## config.mk

```make
export PLATFORM = ihp-sg13g2
export DESIGN_NAME = nfc_ram_arb
export DESIGN_NICKNAME = d
export VERILOG_FILES = /design/src/rtl/nfc_parameter.sv /design/src/rtl/nfc_ecc_fix.sv /design/src/rtl/nfc_ram_arb.sv
export SDC_FILE = /design/constraint.sdc
export NUM_CORES = 1
export LEC_CHECK = 0
export CORE_UTILIZATION = 40
export CTS_CLUSTER_SIZE = 4
export DETAILED_ROUTE_END_ITERATION = 8
export DONT_BUFFER_PORTS = 1
export PLACE_DENSITY_LB_ADDON = 0.3
export SLEW_MARGIN = 10
export SYNTH_ARGS = -nofsm -noshare
export SYNTH_HDL_FRONTEND = slang
export SYNTH_HIERARCHICAL = 1
export SYNTH_SLANG_ARGS = --single-unit
```

## constraint.sdc

```tcl
create_clock -name clk -period 2.5 [get_ports clk]
set_clock_uncertainty 0.1 [all_clocks]
set_input_delay 0.125 -clock clk [delete_from_list [all_inputs] [get_ports clk]]
set_output_delay 0.125 -clock clk [all_outputs]
set_load 0.1 [all_outputs]
```

## src/rtl/nfc_parameter.sv

```systemverilog
// Shared constants and types for the NFC RAM arbiter and its ECC read-modify-write fixer.
package nfc_parameter;

  localparam int unsigned AW = 13;
  localparam int unsigned DW = 16;

  typedef enum logic [1:0] {
    OwnNone,
    OwnMif,
    OwnFix,
    OwnHst
  } owner_e;

  typedef enum logic [1:0] {
    FixIdle,
    FixRd,
    FixCap,
    FixWr
  } fix_state_e;

  // Host byte enables are active-high, the SRAM write enables active-low.
  function automatic logic [1:0] host_wen(input logic wr, input logic [1:0] be);
    return wr ? ~be : 2'b11;
  endfunction

endpackage

```

## src/rtl/nfc_ecc_fix.sv

```systemverilog
// ECC correction engine: reads a word, XORs in the error pattern and writes it back.
module nfc_ecc_fix
  import nfc_parameter::*;
#(
  parameter int unsigned DW = nfc_parameter::DW
) (
  input  logic          clk,
  input  logic          rst_n,
  input  logic          i_fix_req,
  input  logic [DW-1:0] i_fix_mask,
  input  logic          i_gnt,
  input  logic [DW-1:0] i_ram_dout,
  input  logic          i_mif_wr_hit,
  output logic          o_req,
  output logic          o_wr,
  output logic [DW-1:0] o_wdat,
  output logic          o_done
);

  fix_state_e    r_state, w_state_nxt;
  logic [DW-1:0] r_word, w_word_nxt;
  logic          r_done, w_done_nxt;

  always_ff @(posedge clk or negedge rst_n) begin
    if (!rst_n) begin
      r_state <= FixIdle;
      r_word  <= '0;
      r_done  <= 1'b0;
    end else begin
      r_state <= w_state_nxt;
      r_word  <= w_word_nxt;
      r_done  <= w_done_nxt;
    end
  end

  always_comb begin
    w_state_nxt = r_state;
    w_word_nxt  = r_word;
    w_done_nxt  = 1'b0;
    o_req       = 1'b0;
    o_wr        = 1'b0;
    unique case (r_state)
      FixIdle: begin
        if (i_fix_req) w_state_nxt = FixIdle == FixIdle ? FixRd : FixIdle;
      end
      FixRd: begin
        if (!i_fix_req) begin
          w_state_nxt = FixIdle;
        end else begin
          o_req = 1'b1;
          if (i_gnt) w_state_nxt = FixCap;
        end
      end
      FixCap: begin
        w_word_nxt  = i_ram_dout ^ i_fix_mask;
        // A concurrent write to the same word makes the captured data stale.
        w_state_nxt = i_mif_wr_hit ? FixRd : FixWr;
      end
      FixWr: begin
        if (!i_fix_req) begin
          w_state_nxt = FixIdle;
        end else if (i_mif_wr_hit) begin
          w_state_nxt = FixRd;
        end else begin
          o_req = 1'b1;
          o_wr  = 1'b1;
          if (i_gnt) begin
            w_state_nxt = FixIdle;
            w_done_nxt  = 1'b1;
          end
        end
      end
      default: w_state_nxt = FixIdle;
    endcase
  end

  assign o_wdat = r_word;
  assign o_done = r_done;

endmodule

```

## src/rtl/nfc_ram_arb.sv

```systemverilog
// Single-port SRAM arbiter: memory interface first, then round-robin between the ECC fixer
// and the host.
module nfc_ram_arb
  import nfc_parameter::*;
#(
  parameter int unsigned AW = nfc_parameter::AW,
  parameter int unsigned DW = nfc_parameter::DW
) (
  input  logic          clk,
  input  logic          rst_n,
  input  logic [AW-1:0] mif_ram_addr,
  input  logic          mif_ram_cen,
  input  logic [1:0]    mif_ram_wen,
  input  logic [DW-1:0] mif_ram_din,
  output logic [DW-1:0] mif_ram_dout,
  input  logic          fix_req,
  input  logic [AW-1:0] fix_addr,
  input  logic [DW-1:0] fix_mask,
  output logic          fix_done,
  input  logic          hst_req,
  input  logic          hst_wr,
  input  logic [AW-1:0] hst_addr,
  input  logic [1:0]    hst_be,
  input  logic [DW-1:0] hst_wdat,
  output logic          hst_gnt,
  output logic          hst_rvld,
  output logic [DW-1:0] hst_rdat,
  output logic [AW-1:0] ram_addr,
  output logic          ram_cen,
  output logic [1:0]    ram_wen,
  output logic [DW-1:0] ram_din,
  input  logic [DW-1:0] ram_dout
);

  owner_e        w_owner;
  logic          r_run;
  logic          r_rr_fix;
  logic [AW-1:0] r_addr;
  logic [DW-1:0] r_din;
  logic          r_hst_rvld;
  logic          w_fix_req;
  logic          w_fix_wr;
  logic [DW-1:0] w_fix_wdat;
  logic          w_mif_wr_hit;

  assign w_mif_wr_hit = r_run && !mif_ram_cen && (mif_ram_wen != 2'b11) &&
                        (mif_ram_addr == fix_addr);

  nfc_ecc_fix #(
    .DW (DW)
  ) u_fix (
    .clk          (clk),
    .rst_n        (rst_n),
    .i_fix_req    (fix_req),
    .i_fix_mask   (fix_mask),
    .i_gnt        (w_owner == OwnFix),
    .i_ram_dout   (ram_dout),
    .i_mif_wr_hit (w_mif_wr_hit),
    .o_req        (w_fix_req),
    .o_wr         (w_fix_wr),
    .o_wdat       (w_fix_wdat),
    .o_done       (fix_done)
  );

  // r_run keeps the port quiet until the first clock edge after reset is released.
  always_comb begin
    w_owner = OwnNone;
    if (r_run) begin
      if (!mif_ram_cen) begin
        w_owner = OwnMif;
      end else if (w_fix_req && hst_req) begin
        w_owner = r_rr_fix ? OwnFix : OwnHst;
      end else if (w_fix_req) begin
        w_owner = OwnFix;
      end else if (hst_req) begin
        w_owner = OwnHst;
      end
    end
  end

  always_comb begin
    ram_cen  = 1'b1;
    ram_wen  = 2'b11;
    ram_addr = r_addr;
    ram_din  = r_din;
    unique case (w_owner)
      OwnMif: begin
        ram_cen  = 1'b0;
        ram_wen  = mif_ram_wen;
        ram_addr = mif_ram_addr;
        ram_din  = mif_ram_din;
      end
      OwnFix: begin
        ram_cen  = 1'b0;
        ram_wen  = w_fix_wr ? 2'b00 : 2'b11;
        ram_addr = fix_addr;
        ram_din  = w_fix_wdat;
      end
      OwnHst: begin
        ram_cen  = 1'b0;
        ram_wen  = host_wen(hst_wr, hst_be);
        ram_addr = hst_addr;
        ram_din  = hst_wdat;
      end
      default: begin
      end
    endcase
  end

  always_ff @(posedge clk or negedge rst_n) begin
    if (!rst_n) begin
      r_run      <= 1'b0;
      r_rr_fix   <= 1'b1;
      r_addr     <= '0;
      r_din      <= '0;
      r_hst_rvld <= 1'b0;
    end else begin
      r_run      <= 1'b1;
      r_hst_rvld <= (w_owner == OwnHst) && !hst_wr;
      if (w_owner == OwnFix || w_owner == OwnHst) r_rr_fix <= ~r_rr_fix;
      if (w_owner != OwnNone) begin
        r_addr <= ram_addr;
        r_din  <= ram_din;
      end
    end
  end

  assign hst_gnt      = (w_owner == OwnHst);
  assign hst_rvld     = r_hst_rvld;
  assign hst_rdat     = ram_dout;
  assign mif_ram_dout = ram_dout;

endmodule

```

# Yosys cells after proc, flatten, opt, wreduce, memory -nomap -nowiden
# Cells that the tools add are included.
# W data, S select, Z words.
[totals]
register_bits = 51
latchBits = 0
ramBits = 0
rom_bits = 0
in_bits = 113
output_inout_bits = 67
wordCells = 63
memories = 0
[op_classes]
addsub = 0
multipliers = 0
n_div = 0
order_cmp = 0
eq_ne = 11
shift = 0
mux = 29
bitwise = 3
reduce_logical = 12
[op_table]
columns = ["cell", "count"]
rows = [
  ["$pmux W16 S3", 1],
  ["$pmux W13 S3", 1],
  ["$mux W2", 14],
  ["$xor A16 B16 Y16", 1],
  ["$eq A13 B13 Y1", 1],
  ["$mux W1", 10],
  ["$eq A2 B2 Y1 const B", 4],
  ["$pmux W2 S4", 1],
  ["$pmux W2 S3", 1],
  ["$logic_and A1 B1 Y1", 5],
  ["$eq A2 B1 Y1 const B", 2],
  ["$ne A2 B2 Y1 const B", 2],
  ["$ne A4 B2 Y1 const B", 1],
  ["$ne A3 B2 Y1 const B", 1],
  ["$reduce_and A3 Y1", 1],
  ["$reduce_or A3 Y1", 1],
  ["$logic_not A1 Y1", 2],
  ["$logic_not A2 Y1", 1],
  ["$not A2 Y2", 1],
  ["$pmux W1 S2", 1],
  ["$reduce_bool A2 Y1", 1],
  ["$logic_or A1 B1 Y1", 1],
  ["$not A1 Y1", 1],
]

# Depth between registers and ports, before layout
# Gate-level depths: netlist (run 1).
[depth]
ltp_word = 16
ltp_mapped = 10
mapped_depth_nobuf = 9

# Cells and area by module
# The synthesis (run 1) kept the hierarchy.
[modules_own_cells]
columns = ["mod", "n_inst", "cells_per_inst", "area_per_inst_um2", "seq_area_each_um2"]
rows = [
  ["nfc_ram_arb", 1, 232, 3443.3, 1567.6],
  ["nfc_ecc_fix", 1, 86, 1642.0, 930.8],
]

# Least setup slack after synthesis (run 1)
# Ideal clock, no wire load.
[synth_path]
path_kind = "register to output"
startpoint = "register r_run"
endpoint = "output port ram_addr[10]"
arrival_ns = 1.872
required_time_ns = 2.275
path_slack_ns = 0.403
path_stages_with_launch = 11
n_path_buf = 2
cell_sequence = "dfrbpq_1 nor2b_1 nand3_1 nor4_1 a21oi_1 nand2b_1 and4_1 buf_2 buf_2 a22oi_1 nand2_1"
[synth_between]
elab_chain_len = 12
word_cells_on_any_way = 15
cone_classes = "eq/ne: 3; mux: 8; reduce/logical: 4"
[synth_rtl]
columns = ["item", "line_no", "rtl"]
rows = [
  ["from (decl)", "nfc_ram_arb.sv:36", "logic r_run;"],
  ["from (signal assigned)", "nfc_ram_arb.sv:112", "r_run <= 1'b0;"],
  ["from (signal assigned)", "nfc_ram_arb.sv:118", "r_run <= 1'b1;"],
  ["$logic_and A1 B1 Y1 (*) (3 in series)", "nfc_ram_arb.sv:46", "assign w_mif_wr_hit = r_run && !mif_ram_cen && (mif_ram_wen != 2'b11) &&"],
  ["via w_mif_wr_hit", "nfc_ram_arb.sv:44", "logic w_mif_wr_hit;"],
  ["$mux W1 (*)", "nfc_ecc_fix.sv:62", "end else if (i_mif_wr_hit) begin"],
  ["$mux W1 (*)", "nfc_ecc_fix.sv:60", "if (!i_fix_req) begin"],
  ["$pmux W1 S2 (*)", "nfc_ecc_fix.sv:42", "unique case (r_state)"],
  ["via w_fix_req", "nfc_ram_arb.sv:41", "logic w_fix_req;"],
  ["$mux W2 / $logic_and A1 B1 Y1 (equally long branches)", "nfc_ram_arb.sv:73, nfc_ram_arb.sv:71", ""],
  ["$mux W2 (*)", "nfc_ram_arb.sv:71", "end else if (w_fix_req && hst_req) begin"],
  ["$mux W2 (*)", "nfc_ram_arb.sv:69", "if (!mif_ram_cen) begin"],
  ["$mux W2 (*)", "nfc_ram_arb.sv:68", "if (r_run) begin"],
  ["$eq A2 B2 Y1 (*)", "n/a", ""],
  ["via hst_gnt", "nfc_ram_arb.sv:25", "output logic hst_gnt,"],
  ["$pmux W13 S3 (*)", "nfc_ram_arb.sv:86", "unique case (w_owner)"],
  ["to (decl)", "nfc_ram_arb.sv:28", "output logic [AW-1:0] ram_addr,"],
]
# The timed path passes the listed nets; every way through them passes the cells marked *.

# Final worst setup path (run 1)
[layout_path]
startpoint = "register r_run"
endpoint = "register r_addr[11]"
[layout_between]
elab_chain_len = 12
word_cells_on_any_way = 16
cone_classes = "eq/ne: 3; mux: 8; reduce/logical: 5"
[layout_rtl]
columns = ["item", "line_no", "rtl"]
rows = [
  ["$logic_and A1 B1 Y1 (*) (3 in series)", "nfc_ram_arb.sv:46", ""],
  ["via w_mif_wr_hit", "nfc_ram_arb.sv:44", ""],
  ["$mux W1 (*)", "nfc_ecc_fix.sv:62", ""],
  ["$mux W1 (*)", "nfc_ecc_fix.sv:60", ""],
  ["$pmux W1 S2 (*)", "nfc_ecc_fix.sv:42", ""],
  ["via w_fix_req", "nfc_ram_arb.sv:41", ""],
  ["$mux W2 / $logic_and A1 B1 Y1 (equally long branches)", "nfc_ram_arb.sv:73, nfc_ram_arb.sv:71", ""],
  ["$mux W2 (*)", "nfc_ram_arb.sv:71", ""],
  ["$mux W2 (*)", "nfc_ram_arb.sv:69", ""],
  ["$mux W2 (*)", "nfc_ram_arb.sv:68", ""],
  ["$eq A2 B2 Y1 / $eq A2 B1 Y1 (equally long branches)", "nfc_ram_arb.sv:86", ""],
  ["$pmux W13 S3", "nfc_ram_arb.sv:86", ""],
  ["to (signal assigned)", "nfc_ram_arb.sv:122", "r_addr <= ram_addr;"],
  ["to (decl)", "nfc_ram_arb.sv:38", "logic [AW-1:0] r_addr;"],
]
# Marks and branches as above.
# A chain may end at the register's enable or synchronous reset.

==> results.txt, run 1 <==
- Pre-CTS setup slack: 323 ps
- Chain of cells forming the critical path: nor2b_1 > nand3_1 > nor4_2 > a21oi_1 > or2_1 > o21ai_1 > buf_1 > buf_1 > a22oi_1 > nand2_1 > dlygate4sd3_1
- Effective utilization at floorplan: 41.3%
- The synthesized design contains 51 register bits.
* Final critical-path setup slack: 231 ps
* First-pass GRT wire length: 20300 µm
- Area of combinational cells with multiple inputs: 2100 µm²
- After the first detailed-routing iteration, the DRC count stood at 186.
- VDD sags by at most 3.41 mV.
- The number of max-slew violations in the final report is 0.
- The first detailed-routing pass ran for 4 iterations.
* Delay of the slowest cell on the worst path: 380 ps
- After legalization and detailed placement, the total HPWL measured 9230 µm.
* Top library cells by usage in the layout, fill and taps aside: sg13g2_dlygate4sd3_1 (95), sg13g2_nand2_1 (80), sg13g2_a22oi_1 (60)
* Maximum Capacitance Violations: 0
- The clock passes through at most 2 buffers.
- The count of buffers added on input and output ports is 0.
- Relative slew slack: 82.9%
* Buffers and inverters on the worst path: 3
- Detailed routing placed a total of 6170 µm of wire on Metal3.
- Routed signal wires occupy layers up through Metal4.
* DRC: 0
- Cell with the biggest individual delay on the critical path: sg13g2_dlygate4sd3_1
- Static power due to leakage: 0.382 µW
- Syn Nets: 431
* Time the final worst path needs with I/O delays and setup: 2270 ps
- In this run the vertical extent of the chip is 148 µm.
* Max-fanout violation count: 0
* Total overflow reported by the global router: 0
* Wire length per cell after detailed routing: 31.1 µm
- Tot GR Track Use: 8.37%
- Critical Path AT: 2290 ps
- The number of antenna diodes in the final layout is 0.
- Final Power: 2600 µW
- Row count: 29
- For this design the top-level I/O count stands at 180.
- Count of different cell masters after synthesis: 23
* Sequential element share of the synthesized area: 49.1%
* Class of the worst hold path: input pin to flop
- After clock tree synthesis, the clock-pin slew on the worst setup and hold paths is 50 ps.
- R2R Setup Slk: 230 ps
- In the final layout, the share of cells above drive strength 1 is 9.93%.
- Area taken by flip-flops and latches: 2500 µm²
- Number of instances in the synthesized netlist: 318
- The number of global-route vias before repair came to 2818.
- Area growth syn-to-layout: 43.8%
- Cell Area, Synth: 5090 µm²
- The floorplan step defined a die boundary enclosing 21800 µm².
- Once the clock tree was built, the setup fixing pass inserted 0 buffers.
- Clock latency on the worst-skew pair, taken at its later pin, is 230 ps.
* Final hold violations: 0
- Counting stages on the worst path, the most repeated cell is sg13g2_buf_1.
- Number of tap instances: 0
* Final number of setup-violating endpoints: 0
- Among all flip-flop cells after synthesis, the most frequent one is sg13g2_dfrbpq_1.
* Critical Path Fanout Max: 6
- Routed Antenna Nets: 0
* Dominant delay contributor by cell family on the critical path: buffers and inverters
- TritonCTS built the clock tree.
- Top achievable clock speed: 441 MHz
- The worst setup path is launched from a flop.
- The H-tree was split into 3 levels.
* Category of the most critical setup path: flop to flop
- Averaged over all synthesized cells, the footprint is 16.0 µm².
- Largest net degree at the start of global routing: 52
- Dividing total power by cell area gives a power density of 355 nW/µm².
* Routability congestion estimate: 0.556
* Final-stage net count: 553
- Via Count: 2694
- The tree is rooted in a sg13g2_buf_4.
- STA classifies the critical path endpoint as a flop.
- Warnings, synthesis: 4
- In the routed layout, each cell is associated on average with a via count of 6.08.
- The detailed router put a total of 7210 µm of wire on Metal2.
* Post-route fraction of the period consumed by the critical path: 90.7%
* CTS Sinks: 51
* Transition time of the tightest slew-check pin: 429 ps
* Result of the run: finished, final reports clean
* WP data required: 2520 ps
- Placeable core region: 12300 µm²
- The library cell used most frequently in the layout, excluding fill and tap cells, is sg13g2_dlygate4sd3_1.
* Antenna violations before repair: 0
- The layout has 647 filler cells.
* Die span in x: 148 µm
- Clock buffer count from CTS: 9
- Detailed-routed wire length on Metal4: 388 µm
- Sum of routed wire length over all layers: 13800 µm
==> state kept, by name (all words and copies together) (netlist names) <==
| signal | flops |
|---|---|
| u_fix/o_wdat | 16 |
| r_run | 1 |
| r_rr_fix | 1 |
| u_fix/r_state | 2 |
| r_din | 16 |
| hst_rvld | 1 |
| u_fix/o_done | 1 |
| r_addr | 13 |
==> area by class of cell <==
type | instances | share of cell area [%]
Clock buffer | 9 | 1.79
Clock inverter | 5 | 0.372
Inverter | 3 | 0.223
Multi-Input combinational cell | 214 | 28.7
Sequential cell | 51 | 34.1
Tie cell | 1 | 0.0992
Timing Repair Buffer | 160 | 34.6
==> cell families after synthesis <==
family	count (synthesis)	synth area share [%]
AND/OR/NAND/NOR	99	15.0
AO/OA/AOI/OAI	85	17.5
buffers and inverters	52	9.63
flip-flops	51	49.1
XOR/XNOR	30	8.56
other	1	0.143
==> through the flow <==
step | hold WS [ps] | std cells | TNS, ps | util (%) | cell area (µm²)
4_1_cts | 22.0 | 435 | 0 | 58.8 | 7240
2_1_floorplan | 77.8 | 318 | 0 | - | 5090
3_3_place_gp | 82.0 | 326 | 0 | 44.9 | 5530
6_report | 45.1 | 443 | 0 | 59.4 | 7320
3_5_place_dp | 80.5 | 326 | 0 | 44.9 | 5530
5_1_grt | 31.2 | 443 | -5.06 | 59.4 | 7320
==> power by group <==
group	total [µW]	internal, µW	switching [µW]
registers	1440	1380	61.7
logic	840	366	474
clock network	324	139	184
==> final timing paths <==
path	start	to	cells past startpoint
worst max-delay path	r_run	r_addr[11]	11
worst min-delay path	hst_req	hst_rvld	2
worst max register to register	r_run	r_addr[11]	11
worst min register to register	u_fix/o_wdat[7]	u_fix/o_wdat[7]	2
max in group asynchronous	rst_n	u_fix/o_wdat[8]	4
min in group asynchronous	rst_n	r_addr[9]	2
==> routing by layer <==
layer | track usage [%] | vias to the layer above
Metal2 | 20.9 | 1247
Metal4 | 0.254 | 0
Metal3 | 13.2 | 86
Metal1 | - | 1361
Metal5 | 0 | -
==> cell usage after synthesis, types with 2 or more instances <==
master           instances  share of area, %
sg13g2_xnor2_1          30               8.6
sg13g2_buf_2             7               1.2
sg13g2_nand2b_1          5              0.89
sg13g2_buf_1            35               5.0
sg13g2_nand3_1           3              0.54
sg13g2_o21ai_1          19               3.4
sg13g2_a21o_1            2              0.50
sg13g2_inv_1             3              0.32
sg13g2_nand4_1           3              0.64
sg13g2_a22oi_1          60                13
sg13g2_buf_8             6               2.8
sg13g2_dfrbpq_1         51                49
sg13g2_a21oi_1           3              0.54
sg13g2_nand2_1          80                11
sg13g2_nor2b_1           3              0.54
==> repair_timing <==
action | in CTS | in global routing
gates resized for setup | 0 | 4
hold buffers | 95 | 0
endpoints found under the hold margin | 100 | 0
endpoints found under the setup margin | 0 | 36
(Power assumes the default switching activity.)
==> run 2: changes to the inputs <==
ABC_AREA = 1   (was unset)
==> run 2 against run 1 <==
Effect of this change: design area rose by 15%; power up 16%; core utilization decreased by 6.4 points; maximum frequency decreased by 0.10%; count of clock-buffer cells in the layout is the same; first-iteration DRC count down 27%; sequential cell count unchanged; via count rose by 25%; non-clock buffer count decreased by 20; sequential power barely moved; critical path depth increased by 4; highest routed layer unchanged.
==> results.txt, run 2 <==
- The combined global-route utilization of all metal layers was 7.82% (was 8.37%).
* I/O pin total: 180 (unchanged)
- Total overflow reported by the global router: 0 (unchanged)
* Wire length per cell after detailed routing: 24.7 µm (was 31.1 µm)
- Critical Path Fanout Max: 8 (was 6)
- The fraction of final layout cells sized beyond drive strength 1 came to 13.4% (was 9.93%).
- Final hold violations: 0 (unchanged)
* Cell chosen for the clock root: sg13g2_buf_4 (unchanged)
- The reported max-cap violation count was 0 (unchanged).
- Die extent in y: 162 µm (was 148 µm)
* Chain of cells forming the critical path: nand2_2 > nor2_1 > nand2_1 > nor2_1 > nand2_1 > nor2_1 > a21oi_1 > inv_2 > a21oi_2 > nand2_2 > buf_1 > nor2b_2 > nor2_1 > nand2_1 > buf_8 (was nor2b_1 > nand3_1 > nor4_2 > a21oi_1 > or2_1 > o21ai_1 > buf_1 > buf_1 > a22oi_1 > nand2_1 > dlygate4sd3_1)
* Number of tap instances: 0 (unchanged)
* Count of different cell masters after synthesis: 24 (was 23)
* Kind of launch point of the worst setup path: flop (unchanged)
- Total power divided by cell area: 361 nW/µm² (was 355 nW/µm²)
- Most repeated library cell on the critical path: sg13g2_nor2_1 (was sg13g2_buf_1)
- Placeable core region: 15800 µm² (was 12300 µm²)
* WP data required: 2280 ps (was 2520 ps)
- The leakage power of the design came to 0.530 µW (was 0.382 µW).
- The mapped cell area is 6500 µm² (was 5090 µm²).
- The total of flip-flops plus latches after synthesis is 51 (unchanged).
- The pin count of the biggest net entering global routing came to 52 (unchanged).
- Number of global-route vias before repair: 3393 (was 2818)
- The final wirelength is 15600 µm (was 13800 µm).
- DRC: 0 (unchanged)
* Category of the most critical setup path: flop to primary output (was flop to flop)
* Final number of setup-violating endpoints: 0 (unchanged)
- Result of the run: finished, final reports clean (unchanged)
- The number of buffers created by CTS came to 9 (unchanged).
- The number of buffers and inverters on the critical path was 3 (unchanged).
- The number of buffer cells added on primary ports was 0 (unchanged).
* First-pass GRT wire length: 23200 µm (was 20300 µm)
- DIE AREA: 26400 µm² (was 21800 µm²)
- Post-synthesis area per instance: 12.3 µm² (was 16.0 µm²)
* Utilization after layout: 53.1% (was 59.4%)
* Number of buffers on the longest clock path: 2 (unchanged)
* Effective utilization at floorplan: 41.1% (was 41.3%)
- Clock insertion delay at the later pin of the skew report: 230 ps (about the same)
* Sum Neg Setup Slack: 0 ps (unchanged)
- R2R Setup Slk: 250 ps (was 230 ps)
- The final weighted congestion of routability-driven global placement was 0.543 (was 0.556).
- The count of warnings emitted by yosys is 4 (unchanged).
- The floorplan row count was 33 (was 29).
* Critical Path AT: 2050 ps (was 2290 ps)
* First-pass DRT Iterations: 4 (unchanged)
- Via Count: 3375 (was 2694)
- Share of Yosys cell area claimed by the top area cell type: 38.5% (was 49.1%)
* TritonCTS clock tree: done (unchanged)
* Antenna diode count: 0 (unchanged)
- Cell with the biggest individual delay on the critical path: sg13g2_buf_1 (was sg13g2_dlygate4sd3_1)
- The sum of net half-perimeters after detailed placement was 11500 µm (was 9230 µm).
* Dominant cell by count in the synthesized netlist: sg13g2_nand2_1 (unchanged)
* Transition time of the tightest slew-check pin: 441 ps (was 429 ps)
- CTS Sinks: 51 (unchanged)
- Routed vias/inst: 5.34 (was 6.08)
- Max-fanout violation count: 0 (unchanged)
- Top flip-flop cell by instance count after synthesis: sg13g2_dfrbpq_1 (unchanged)
- The largest stage delay on the critical path came to 260 ps (was 380 ps).
* Time the final worst path needs with I/O delays and setup: 2270 ps (about the same)
- Area growth syn-to-layout: 29.1% (was 43.8%)
* Setup repair after global routing missed its margin: false
- The normalized max-slew margin is 82.4% (was 82.9%).
* Antenna violations before repair: 0 (unchanged)
- Most common library cell in the layout ignoring fill and taps: sg13g2_nand2_1 (was sg13g2_dlygate4sd3_1)
* Clock edge transition at the registers on the reported setup and hold paths: 60 ps (was 50 ps)
- Most area-consuming cells after synthesis: sg13g2_dfrbpq_1 (38%), sg13g2_nand2_1 (13%), sg13g2_nor2_1 (12%), sg13g2_nor2b_1 (6.6%), sg13g2_a21oi_1 (4.7%) (was sg13g2_dfrbpq_1 (49%), sg13g2_a22oi_1 (13%), sg13g2_nand2_1 (11%), sg13g2_xnor2_1 (8.6%), sg13g2_buf_1 (5.0%)).
* Final-stage net count: 742 (was 553)
- The sequential element share of the synthesized area is 38.5% (was 49.1%).
- The critical path endpoint category was a primary output (was flop).
- Post-synth top area cell: sg13g2_dfrbpq_1 (unchanged)
- Die span in x: 162 µm (was 148 µm)
- The maximum achievable frequency is 440 MHz (was 441 MHz).
* Top library cells by usage in the layout, fill and taps aside: sg13g2_nand2_1 (112), sg13g2_nor2_1 (105), sg13g2_dlygate4sd3_1 (75) (was sg13g2_dlygate4sd3_1 (95), sg13g2_nand2_1 (80), sg13g2_a22oi_1 (60))
- The fraction of the cycle the final worst path needs is 90.8% (was 90.7%).
- The maximum vdd drop is 5.66 mV (was 3.41 mV).
- Cell types with the highest counts after synthesis: sg13g2_nand2_1 (114), sg13g2_nor2_1 (105), sg13g2_inv_1 (56) (was sg13g2_nand2_1 (80), sg13g2_a22oi_1 (60), sg13g2_dfrbpq_1 (51))
* Max Transition Viols Final: 0 (unchanged)
- Class of the worst hold path: input pin to flop (unchanged)
- Syn Nets: 640 (was 431)
- Maximum level of the CTS H-tree: 3 (unchanged)
- The antenna violation net count after detailed routing was 0 (unchanged).
- Initial detailed-routing violation count: 136 (was 186)
- Number of instances in the synthesized netlist: 527 (was 318)
- The cell family contributing the most delay on the critical path is simple AND/OR/NAND/NOR gates (was buffers and inverters).
## run 2: changes by cell type in the layout (fill, tap and decap cells not counted), sizes merged, moves of 2 or more
cell,previous run,this run
a21o,2,0
nand2b,5,1
dlygate4sd3,95,75
a21oi,3,49
a22oi,60,0
o21ai,19,3
nand3,3,7
nor2b,3,66
nand4,3,0
xnor2,30,17
inv,8,63
nor2,1,106
nand2,80,116
## run 2: layout make-up
class / instances / area [µm²]
Fill cell: 923 / 7420
Inverter: 58 / 323
Tie cell: 1 / 7.26
Timing Repair Buffer: 140 / 2200
Clock inverter: 5 / 27.2
Sequential cell: 51 / 2500
Multi-Input combinational cell: 368 / 3200
Clock buffer: 9 / 131
## run 2: path summary, 6_finish.rpt
| kind | from | end | cells after the start |
|---|---|---|---|
| worst max-delay path | r_run | ram_addr[0] | 15 |
| worst min-delay path | fix_addr[8] | r_addr[8] | 4 |
| worst max register to register | r_run | r_addr[1] | 16 |
| worst min register to register | u_fix/o_wdat[0] | u_fix/o_wdat[0] | 2 |
| max in group asynchronous | rst_n | r_addr[6] | 3 |
| min in group asynchronous | rst_n | r_din[12] | 2 |
## run 2: through the flow
stage          total power, µW  setup WS (ps)  hold slack (ps)  cells  instance area, µm²
2_1_floorplan             2350            107             80.9    527                6500
3_3_place_gp              2550            338             86.4    533                6910
3_5_place_dp              2560            297             88.5    533                6910
4_1_cts                   3030           7.69            0.967    621                8280
5_1_grt                   3170           8.24             3.98    632                8390
6_report                  3030            229             12.5    632                8390
## run 2: layer usage
layer   wire (µm)  up-vias  GRT usage [%]
Metal4        662        0          0.413
Metal5          0        -              0
Metal3       6700       86           12.0
Metal1          -     1801              -
Metal2       8280     1488           19.8
## run 2: kinds of logic (layout without fill, tap and decap cells)
family	Yosys count	after routing	share of synthesized area [%]
AOI/OAI and AO/OA	52	52	8.52
xor gates and xnor gates	18	18	4.02
buffers and inverters	107	212	12.2
DFF	51	51	38.5
other	1	1	0.112
and+or+nand+nor	298	298	36.6
## run 2: power by group
| part | switching (µW) | internal, µW |
|---|---|---|
| registers | 67.0 | 1400 |
| logic | 712 | 522 |
| clock network | 189 | 139 |
| total | 968 | 2060 |
## run 2: what timing repair did
action                                  in CTS  in global routing
hold buffers                                74                  1
endpoints found under the setup margin       0                 43
gates resized for setup                      0                  5
setup buffers                                0                  2
hold endpoints to repair                    95                  1
## run 2: tightest hold or removal path, cell delays in order
cell	delay (ps)
sg13g2_inv_1	30
sg13g2_nor2_1	60
sg13g2_nor2_1	50
sg13g2_nand2_1	30
==> run 3: changes to the inputs <==
CORE_ASPECT_RATIO = 0.75   (was unset)
==> run 3 against run 2 <==
Effect of this change: worst hold slack worse by 0.88 ps; design area is 11% lower; largest cell class unchanged; die area is 0.35% higher; critical endpoint is now ram_din[6]; global-route usage is 0.35 points lower; setup slack improved by 4.7 ps; clock power increased by 47%; non-clock buffer count decreased by 61; count of clock-buffer cells in the layout is the same; via count down 8.7%.
==> results.txt, run 3 (same netlist as run 2, synthesis figures left out) <==
- Result of the run: finished, final reports clean (unchanged).
- The hold violation total from the final report was 0 (unchanged).
* Placed Cells: 535 (was 533)
- The critical path endpoint category was a primary output (unchanged).
- First-pass GRT wire length: 22200 µm (was 23200 µm)
- Tot GR Track Use: 7.46% (was 7.82%)
- Time the final worst path needs with I/O delays and setup: 2270 ps (about the same)
- Die extent in y: 145 µm (was 162 µm)
- Largest net degree at the start of global routing: 41 (was 52)
- Area growth syn-to-layout: 14.5% (was 29.1%)
* Critical Path AT: 2040 ps (was 2050 ps)
- The maximum vdd drop was 5.56 mV (was 5.66 mV).
- Effective utilization at floorplan: 41.8% (was 41.1%)
- The via density per instance came to 5.39 (was 5.34).
- The number of sinks on the clock net is 51 (unchanged).
- Delay of the slowest cell on the worst path: 240 ps (was 260 ps)
- The die outline area came to 26500 µm² (was 26400 µm²).
- The worst hold path depth was 2 (was 4).
- Max Transition Viols Final: 0 (unchanged)
- The number of antenna violations at the first check in global routing came to 0 (unchanged).
- Most repeated library cell on the critical path: sg13g2_nand2_1 (was sg13g2_nor2_1)
- The normalized max-slew margin is 82.5% (was 82.4%).
- The CTS root buffer is sg13g2_buf_8 (was sg13g2_buf_4).
* Setup repair after global routing missed its margin: false (unchanged)
* I/O pin total: 180 (unchanged)
* Post-DP HPWL: 12000 µm (was 11500 µm)
* Final-stage net count: 681 (was 742)
* Routability congestion estimate: 0.561 (was 0.543)
- The Metal4 usage in global routing is 0.0676% (was 0.413%).
- Number of cells traversed by the worst register-to-register path: 16 (unchanged)
- The H-tree depth came to 3 (unchanged).
* Critical Path Fanout Max: 8 (unchanged)
- Sum of routed wire length over all layers: 15100 µm (was 15600 µm)
- TritonCTS clock tree: done (unchanged)
- The fraction of final layout cells sized beyond drive strength 1 was 15.1% (was 13.4%).
- Top library cells by usage in the layout, fill and taps aside: sg13g2_nand2_1 (113), sg13g2_nor2_1 (105), sg13g2_inv_1 (61) (was sg13g2_nand2_1 (112), sg13g2_nor2_1 (105), sg13g2_dlygate4sd3_1 (75)).
* Most common library cell in the layout ignoring fill and taps: sg13g2_nand2_1 (unchanged)
* Maximum Capacitance Violations: 0 (unchanged)
- The iteration-0 DRC count of the detailed router came to 195 (was 136).
- First-pass DRT Iterations: 4 (unchanged)
- Routed Antenna Nets: 0 (unchanged)
- The count of final setup violators was 0 (unchanged).
* Wire length per cell after detailed routing: 26.5 µm (was 24.7 µm)
- The clock slew seen by the registers of the worst setup and hold paths was 30 ps (was 60 ps).
- The power consumption was 3070 µW (was 3030 µW).
* WP data required: 2280 ps (about the same)
- The type of origin of the critical path is a flop (unchanged).
* Number of tap instances: 0 (unchanged)
- The later-pin clock latency in the skew report was 170 ps (was 230 ps).
* Class of the worst hold path: input pin to flop (unchanged)
* Antenna diode count: 0 (unchanged)
- The overall via count from detail_route is 3080 (was 3375).
* Number of buffers on the longest clock path: 2 (unchanged)
* Placeable core region: 15500 µm² (was 15800 µm²)
- Chain of cells forming the critical path: nand2_2 > nor2_1 > nand2_1 > nor2_1 > nand2_1 > nor2_1 > a21oi_1 > inv_2 > o21ai_1 > nand2_1 > buf_1 > nor2b_1 > nor2b_1 > nand2_1 > buf_8 (was nand2_2 > nor2_1 > nand2_1 > nor2_1 > nand2_1 > nor2_1 > a21oi_1 > inv_2 > a21oi_2 > nand2_2 > buf_1 > nor2b_2 > nor2_1 > nand2_1 > buf_8).
- Sum Neg Setup Slack: 0 ps (unchanged)
- Total overflow reported by the global router: 0 (unchanged)
- Clock buffer count from CTS: 9 (unchanged)
* Row count: 28 (was 33)
- The Metal2 track demand over resource in global routing was 17.5% (was 19.8%).
- The detailed-route DRC error count was 0 (unchanged).
* Number of global-route vias before repair: 3262 (was 3393)
- Category of the most critical setup path: flop to primary output (unchanged)
- The number of buffer cells added on primary ports came to 0 (unchanged).
- Total power divided by cell area: 412 nW/µm² (was 361 nW/µm²)
* Fraction of Metal3 tracks used by global routing: 12.8% (was 12.0%)
* Transition time of the tightest slew-check pin: 439 ps (was 441 ps)
- Post-route fraction of the period consumed by the critical path: 90.7% (was 90.8%)
- Die span in x: 182 µm (was 162 µm)
- Min Hold Slack: 11.7 ps (was 12.5 ps)
- Cell with the biggest individual delay on the critical path: sg13g2_dfrbpq_1 (was sg13g2_buf_1)
- Top achievable clock speed: 441 MHz (was 440 MHz)
- Number of non-filler instances in the completed layout: 571 (was 632)
* Most utilized layer in the global route result: Metal2 (unchanged)
- The leakage power of the design came to 0.548 µW (was 0.530 µW).
- The number of max-fanout violations in the final report is 0 (unchanged).
-- run 3: through the flow --
stage | cell area [µm²] | setup WS (ps) | util [%]
floorplan | 6500 | 107 | -
global placement | 6930 | 407 | 44.6
detailed placement | 6930 | 342 | 44.6
CTS | 7330 | 134 | 47.2
global route | 7440 | 1.60 | 47.9
finish | 7440 | 234 | 47.9
-- run 3: final timing paths --
| path | from | endpoint | slack, ps |
|---|---|---|---|
| setup / recovery | r_run | ram_din[6] | 230 |
| hold / removal | fix_mask[4] | u_fix/o_wdat[4] | 10 |
| setup reg to reg | r_run | u_fix/r_state[1] | 530 |
| hold reg to reg | u_fix/o_wdat[1] | u_fix/o_wdat[1] | 210 |
| max in group asynchronous | rst_n | r_addr[11] | 1310 |
| min in group asynchronous | rst_n | r_addr[5] | 460 |
-- run 3: repair_timing --
item | CTS | global route
resized for setup | 0 | 5
endpoints found under the hold margin | 46 | 1
endpoints found under the setup margin | 0 | 26
hold buffers | 10 | 1
setup buffers | 0 | 2
-- run 3: worst max-delay path: cells and delay by family, from the launching register on --
kind | cells | cell delay (ps)
AND/OR/NAND/NOR | 10 | 970
buffers and inverters | 3 | 420
AO/OA/AOI/OAI | 2 | 250
flip-flops | 1 | 240
-- run 3: metal layers --
| layer | vias to the layer above | share of wire, % | routed length (µm) |
|---|---|---|---|
| Metal1 | 1673 | - | - |
| Metal2 | 1361 | 51 | 7760 |
| Metal3 | 46 | 48 | 7190 |
| Metal4 | 0 | 1.1 | 163 |
| Metal5 | - | 0 | 0 |
-- run 3: layout make-up --
cell class | instances | area [µm²]
tie cells | 1 | 7.26
inverters | 58 | 323
clock inverters | 5 | 27.2
multi-input cells | 368 | 3200
fillers | 976 | 8110
flip-flops and latches | 51 | 2500
clock buffers | 9 | 212
repair buffers | 79 | 1170
-- run 3: power breakdown --
part | switching, µW | internal [µW] | total (µW)
registers | 62.4 | 1400 | 1470
clock network | 210 | 271 | 482
logic | 690 | 426 | 1120
